## src/rtl/bus_datapath_p.sv

```systemverilog
// Single-bus datapath: source-select bus mux, register file, ALU with N/Z/C flags,
// program counter and a request/acknowledge memory interface with wait-state support.
module bus_datapath_p #(
    parameter int unsigned           WIDTH    = 8,
    parameter int unsigned           NUM_REGS = 4,
    parameter logic [WIDTH-1:0]      PC_RESET = '0,
    localparam int unsigned          SEL_W    = $clog2(NUM_REGS)
) (
    input  logic             i_clk,
    input  logic             i_reset,
    input  logic             i_uopValid,
    output logic             o_uopReady,
    input  logic [2:0]       i_busSrc,
    input  logic [WIDTH-1:0] i_immediate,
    input  logic             i_regWrEn,
    input  logic [SEL_W-1:0] i_regWrSel,
    input  logic [SEL_W-1:0] i_regBusSel,
    input  logic [SEL_W-1:0] i_regAluSel,
    input  logic [1:0]       i_aluOp,
    input  logic             i_aluSubShiftDir,
    input  logic             i_aluWr,
    input  logic             i_pcLoad,
    input  logic             i_pcIncr,
    input  logic             i_memAddrEn,
    input  logic             i_memRead,
    input  logic             i_memWrite,
    output logic             o_memReq,
    output logic             o_memWe,
    output logic [WIDTH-1:0] o_memAddr,
    output logic [WIDTH-1:0] o_memWData,
    input  logic             i_memAck,
    input  logic [WIDTH-1:0] i_memRData,
    output logic             o_flagN,
    output logic             o_flagZ,
    output logic             o_flagC,
    output logic [WIDTH-1:0] o_bus,
    output logic [WIDTH-1:0] o_pc
);

    typedef enum logic [0:0] {
        Idle    = 1'b0,
        MemWait = 1'b1
    } memState_t;

    memState_t        state;
    memState_t        stateNext;
    logic [WIDTH-1:0] regFile [NUM_REGS];
    logic [WIDTH-1:0] aluResult;
    logic [WIDTH-1:0] memData;
    logic [WIDTH-1:0] aluA;
    logic [WIDTH:0]   aluWide;
    logic             accept;

    assign accept = i_uopValid & o_uopReady;
    assign aluA   = regFile[i_regAluSel];

    // Shared bus source select
    always_comb begin
        o_bus = '0;
        case (i_busSrc)
            3'd1:    o_bus = aluResult;
            3'd2:    o_bus = regFile[i_regBusSel];
            3'd3:    o_bus = memData;
            3'd4:    o_bus = o_pc;
            3'd5:    o_bus = i_immediate;
            default: o_bus = '0;
        endcase
    end

    // ALU: top bit of aluWide is carry, borrow (A < B) or shifted-out bit
    always_comb begin
        aluWide = '0;
        case (i_aluOp)
            2'b00: begin
                if (i_aluSubShiftDir) aluWide = {1'b0, aluA} - {1'b0, o_bus};
                else                  aluWide = {1'b0, aluA} + {1'b0, o_bus};
            end
            2'b01: aluWide = {1'b0, aluA & o_bus};
            2'b10: aluWide = {1'b0, aluA | o_bus};
            default: begin
                if (i_aluSubShiftDir) aluWide = {aluA[0], 1'b0, aluA[WIDTH-1:1]};
                else                  aluWide = {aluA, 1'b0};
            end
        endcase
    end

    // Memory transaction next state
    always_comb begin
        stateNext = state;
        case (state)
            Idle:    if (accept && (i_memRead || i_memWrite)) stateNext = MemWait;
            MemWait: if (i_memAck) stateNext = Idle;
            default: stateNext = Idle;
        endcase
    end

    // State register with registered handshake outputs
    always_ff @(posedge i_clk) begin
        if (i_reset) begin
            state      <= Idle;
            o_memReq   <= 1'b0;
            o_uopReady <= 1'b1;
        end else begin
            state      <= stateNext;
            o_memReq   <= (stateNext == MemWait);
            o_uopReady <= (stateNext == Idle);
        end
    end

    // Datapath registers; micro-op effects only on an accepting edge
    always_ff @(posedge i_clk) begin
        if (i_reset) begin
            regFile     <= '{default: '0};
            aluResult   <= '0;
            memData     <= '0;
            o_memAddr   <= '0;
            o_memWData  <= '0;
            o_memWe     <= 1'b0;
            o_flagN     <= 1'b0;
            o_flagZ     <= 1'b0;
            o_flagC     <= 1'b0;
            o_pc        <= PC_RESET;
        end else begin
            if (accept) begin
                if (i_regWrEn) regFile[i_regWrSel] <= o_bus;
                if (i_aluWr) begin
                    aluResult <= aluWide[WIDTH-1:0];
                    o_flagN   <= aluWide[WIDTH-1];
                    o_flagZ   <= (aluWide[WIDTH-1:0] == '0);
                    o_flagC   <= aluWide[WIDTH];
                end
                if (i_pcLoad)      o_pc <= o_bus;
                else if (i_pcIncr) o_pc <= o_pc + WIDTH'(1);
                if (i_memAddrEn) o_memAddr <= o_bus;
                if (i_memWrite) begin
                    o_memWData <= o_bus;
                    o_memWe    <= 1'b1;
                end else if (i_memRead) begin
                    o_memWe    <= 1'b0;
                end
            end
            if (state == MemWait && i_memAck && !o_memWe) memData <= i_memRData;
        end
    end

endmodule

```

## config.mk

```make
export PLATFORM = ihp-sg13g2
export DESIGN_NAME = bus_datapath_p
export DESIGN_NICKNAME = d
export VERILOG_FILES = /design/src/rtl/bus_datapath_p.sv
export SDC_FILE = /design/constraint.sdc
export NUM_CORES = 1
export LEC_CHECK = 0
export BUFFER_PORTS_ARGS = -buffer_cell sg13g2_buf_2
export CORE_MARGIN = 25
export CORE_UTILIZATION = 30
export CTS_BUF_LIST = sg13g2_buf_8
export DETAILED_ROUTE_END_ITERATION = 16
export PLACE_DENSITY = 0.44
export SLEW_MARGIN = 20
export SYNTH_ARGS = -nofsm -noshare
export SYNTH_HDL_FRONTEND = slang
export SYNTH_SLANG_ARGS = --single-unit
```

## constraint.sdc

```tcl
create_clock -name i_clk -period 2.4 [get_ports i_clk]
set_clock_uncertainty 0.05 [all_clocks]
set_input_delay 0.12 -clock i_clk [delete_from_list [all_inputs] [get_ports i_clk]]
set_output_delay 0.12 -clock i_clk [all_outputs]
set_load 0.01 [all_outputs]
```

==> flow_summary.json <==
{
  "status": "complete, but fails checks",
  "violations": "fanout limit",
  "wl_metal3_um": 10700,
  "postSynthCellCount": 645,
  "start_util_pct": 30.6,
  "seq_power_share_pct": 58.2,
  "hold_violations": 0,
  "drt-total-wl_um": 25000,
  "cts_tree": "built",
  "clock_sinks": 77,
  "r2r_slack_ns": 0.12,
  "critical_path_class": "flip-flop to flip-flop",
  "die_area_um2": 51400,
  "critPathMaxStageDelay_ns": 0.22,
  "required_ns": 2.46,
  "fmax_mhz": 438,
  "hp-class": "primary input to flip-flop",
  "synth.avg_cell_area_um2": 14.5,
  "io_pins": 77,
  "wl_per_cell_um": 29.5,
  "grt_max_degree": 17,
  "clk_pin_slew_ns": 0.03,
  "leakage_nw": 1250,
  "crit_path_start": "regFile[1]",
  "synth_cell_type_count": 34,
  "yosysTopAreaCell": "dfrbpq_1",
  "cts_max_level": 4,
  "nets": 884,
  "cp.arrival_ns": 2.34,
  "fillCellCount": 2036,
  "fin_area_um2": 11200,
  "cp_slowest_cell": "mux4_1",
  "clockPowerShare_pct": 28.4,
  "grt_setup_unrepaired": "true",
  "path_cells": "mux4_1 -> nand3_1 -> nand4_1 -> buf_8 -> o21ai_1 -> xnor2_1 -> buf_2 -> nand2_1 -> nand3_1 -> buf_1 -> a21oi_1 -> xnor2_1 -> mux4_1 -> or4_1 -> o21ai_1",
  "synth_area_leaders": "dfrbpq_1 40%, nand2_1 8.0%, a21oi_1 7.3%",
  "antenna_found_initial": 0,
  "synth_warnings": 1,
  "grt_usage_pct": 6.66,
  "fp.dieH_um": 227,
  "first_pass_iters": 4,
  "tightest_slew_ns": 0.447,
  "fin_crit_sh_pct": 95.2,
  "viasPerCell": 5.92,
  "setup_ws_ns": 0.116,
  "synth_top_area_share_pct": 40.3,
  "pre_cts_slack_ns": 0.0304,
  "crit_fanout": 8,
  "place_congestion": 0.482,
  "swShare_pct": 20.0,
  "p_switching_w": 0.000624,
  "num_rows": 46,
  "grt_overflow": 0,
  "drv_fanout": 1,
  "io_buffers": 76,
  "p_int_w": 0.00249,
  "timing.final.max_slew_violations": 0,
  "ant_nets": 0,
  "reg2reg_depth": 15,
  "tap_cells": 0,
  "route.metal4.wl_um": 558,
  "period_minus_slack_ns": 2.28,
  "drive_above_1_share_pct": 13.6,
  "clock_latency_ns": 0.24,
  "powerDensity_nw_per_um2": 278,
  "cp-end-kind": "flip-flop",
  "cts_buffers": 17,
  "slew_headroom_pct": 82.2,
  "drc": 0,
  "num_vias": 5011,
  "dp_hpwl_um": 20200,
  "cts-root-buf": "buf_8",
  "ys_seq_elements": 77,
  "placed_area_um2": 10600,
  "crit_end": "o_flagZ",
  "synth_area_um2": 9370,
  "grt_pass1_vias": 5228,
  "drt_iter0_drc": 188,
  "syn_to_final_growth_pct": 19.5,
  "wl_metal2_um": 13700,
  "reg2reg_from": "regFile[1]",
  "r2r-end": "o_flagZ",
  "core_um2": 30600,
  "yosysSeqAreaShare_pct": 40.3,
  "maxCapViolCount": 0,
  "die_x_um": 227,
  "vdd_drop_max_v": 0.00543,
  "diodes": 0,
  "cp-start-kind": "flip-flop",
  "finalSetupViolCount": 0,
  "comb_power_share_pct": 13.5,
  "clk_path_buf_depth": 2,
  "grt_pass1_wl_um": 38000
}
## power by group through the flow
| stage | registers [W] | clock network, W | logic, W |
|---|---|---|---|
| floorplan | 0.00182 | 0 | 0.000275 |
| global route | 0.00181 | 0.000963 | 0.000467 |
| detailed placement | 0.00183 | 0 | 0.000407 |
| global placement | 0.00183 | 0 | 0.000407 |
| finish | 0.00181 | 0.000883 | 0.000419 |
| CTS | 0.00181 | 0.000913 | 0.000414 |
## stage by stage
stage	hold WS [ns]	std cells	TNS, ns	util, %	total power (W)
floorplan	0.176	721	0	-	0.00210
global placement	0.235	815	0	34.7	0.00223
detailed placement	0.233	815	0	34.7	0.00223
CTS	0.0000760	840	0	36.3	0.00314
global route	0.0146	846	-0.114	36.6	0.00324
finish	0.0201	846	0	36.6	0.00311
## critical path, delay by kind of cell (launching register included)
family	cells	cell delay (ns)
and+or+nand+nor	5	0.59
AOI/OAI and AO/OA	3	0.34
buffers and inverters	3	0.34
muxes	2	0.42
DFF	1	0.19
xor gates and xnor gates	2	0.22
## registers in the layout (all words and copies together), names as in the netlist, 7 cells and up
signal,cells
aluResult,7
memData,8
o_memAddr,8
o_memWData,8
o_pc,8
regFile,32
## layout by cell type (no fill, tap or decap), drive strengths merged
cell type	n
or3	4
a21o	4
nor2	87
nand2b	11
dfrbpq	77
or2	8
a22oi	18
nor4	4
xor2	1
dlygate4sd3	5
inv	20
mux4	15
nor3	30
and2	17
and3	3
xnor2	13
nand4	4
nand3b	5
nand2	103
a221oi	8
tiehi	77
and4	1
mux2	13
nand3	21
or4	3
a21oi	75
o21ai	37
buf	169
nor2b	13
## how the worst min path moves through the flow
| stage | start | to | depth (start not counted) | slack, ns |
|---|---|---|---|---|
| floorplan | i_memRData[0] | memData[0] | 2 | 0.18 |
| global placement | o_flagZ | o_flagZ | 2 | 0.24 |
| detailed placement | o_flagZ | o_flagZ | 2 | 0.23 |
| CTS | i_memRData[0] | memData[0] | 3 | 0.00008 |
| global route | i_memRData[0] | memData[0] | 3 | 0.01 |
| finish | i_memRData[1] | memData[1] | 3 | 0.02 |
## what timing repair did
action / CTS / global route
setup buffers: 0 / 6
setup endpoints to repair: 0 / 5
gates resized for setup: 0 / 11
hold buffers: 5 / 0
hold endpoints to repair: 5 / 0
## Yosys cell counts (all sizes together)
cell type / count
tiehi: 1
o21ai: 37
a22oi: 18
dfrbpq: 77
a21o: 4
nand3: 21
inv: 17
and4: 1
nand4: 4
a221oi: 8
or4: 3
mux4: 15
nand2b: 11
xor2: 1
or3: 4
nand3b: 5
buf: 52
or2: 8
nor2b: 13
xnor2: 13
nor3: 30
mux2: 13
and3: 3
nor4: 4
nor2: 87
a21oi: 75
and2: 17
nand2: 103
## per-layer routing
metal	track usage, %	share of wire [%]	up-vias
Metal3	10.4	43	85
Metal1	-	-	2622
Metal2	16.8	55	2304
Metal5	0	0	-
Metal4	0.0852	2.2	0
## logic make-up (layout without fill, tap and decap cells)
family,Yosys count,count (layout),share of synthesized area [%]
flops,77,77,40.3
xor+xnor,14,14,2.17
mux,28,28,8.62
compound gates,142,142,14.7
buf+inv,69,194,6.53
other cells,1,77,0.0774
simple gates,314,314,27.6
## final cells by class
| cell class | instances | area [um2] | share of cell area [%] |
|---|---|---|---|
| multi-input cells | 498 | 4990 | 44.6 |
| inverters | 17 | 94.3 | 0.842 |
| repair buffers | 157 | 1360 | 12.1 |
| clock inverters | 3 | 16.3 | 0.146 |
| flip-flops and latches | 77 | 3780 | 33.8 |
| tie cells | 77 | 559 | 4.99 |
| clock buffers | 17 | 401 | 3.58 |
(Power assumes the default switching activity.)
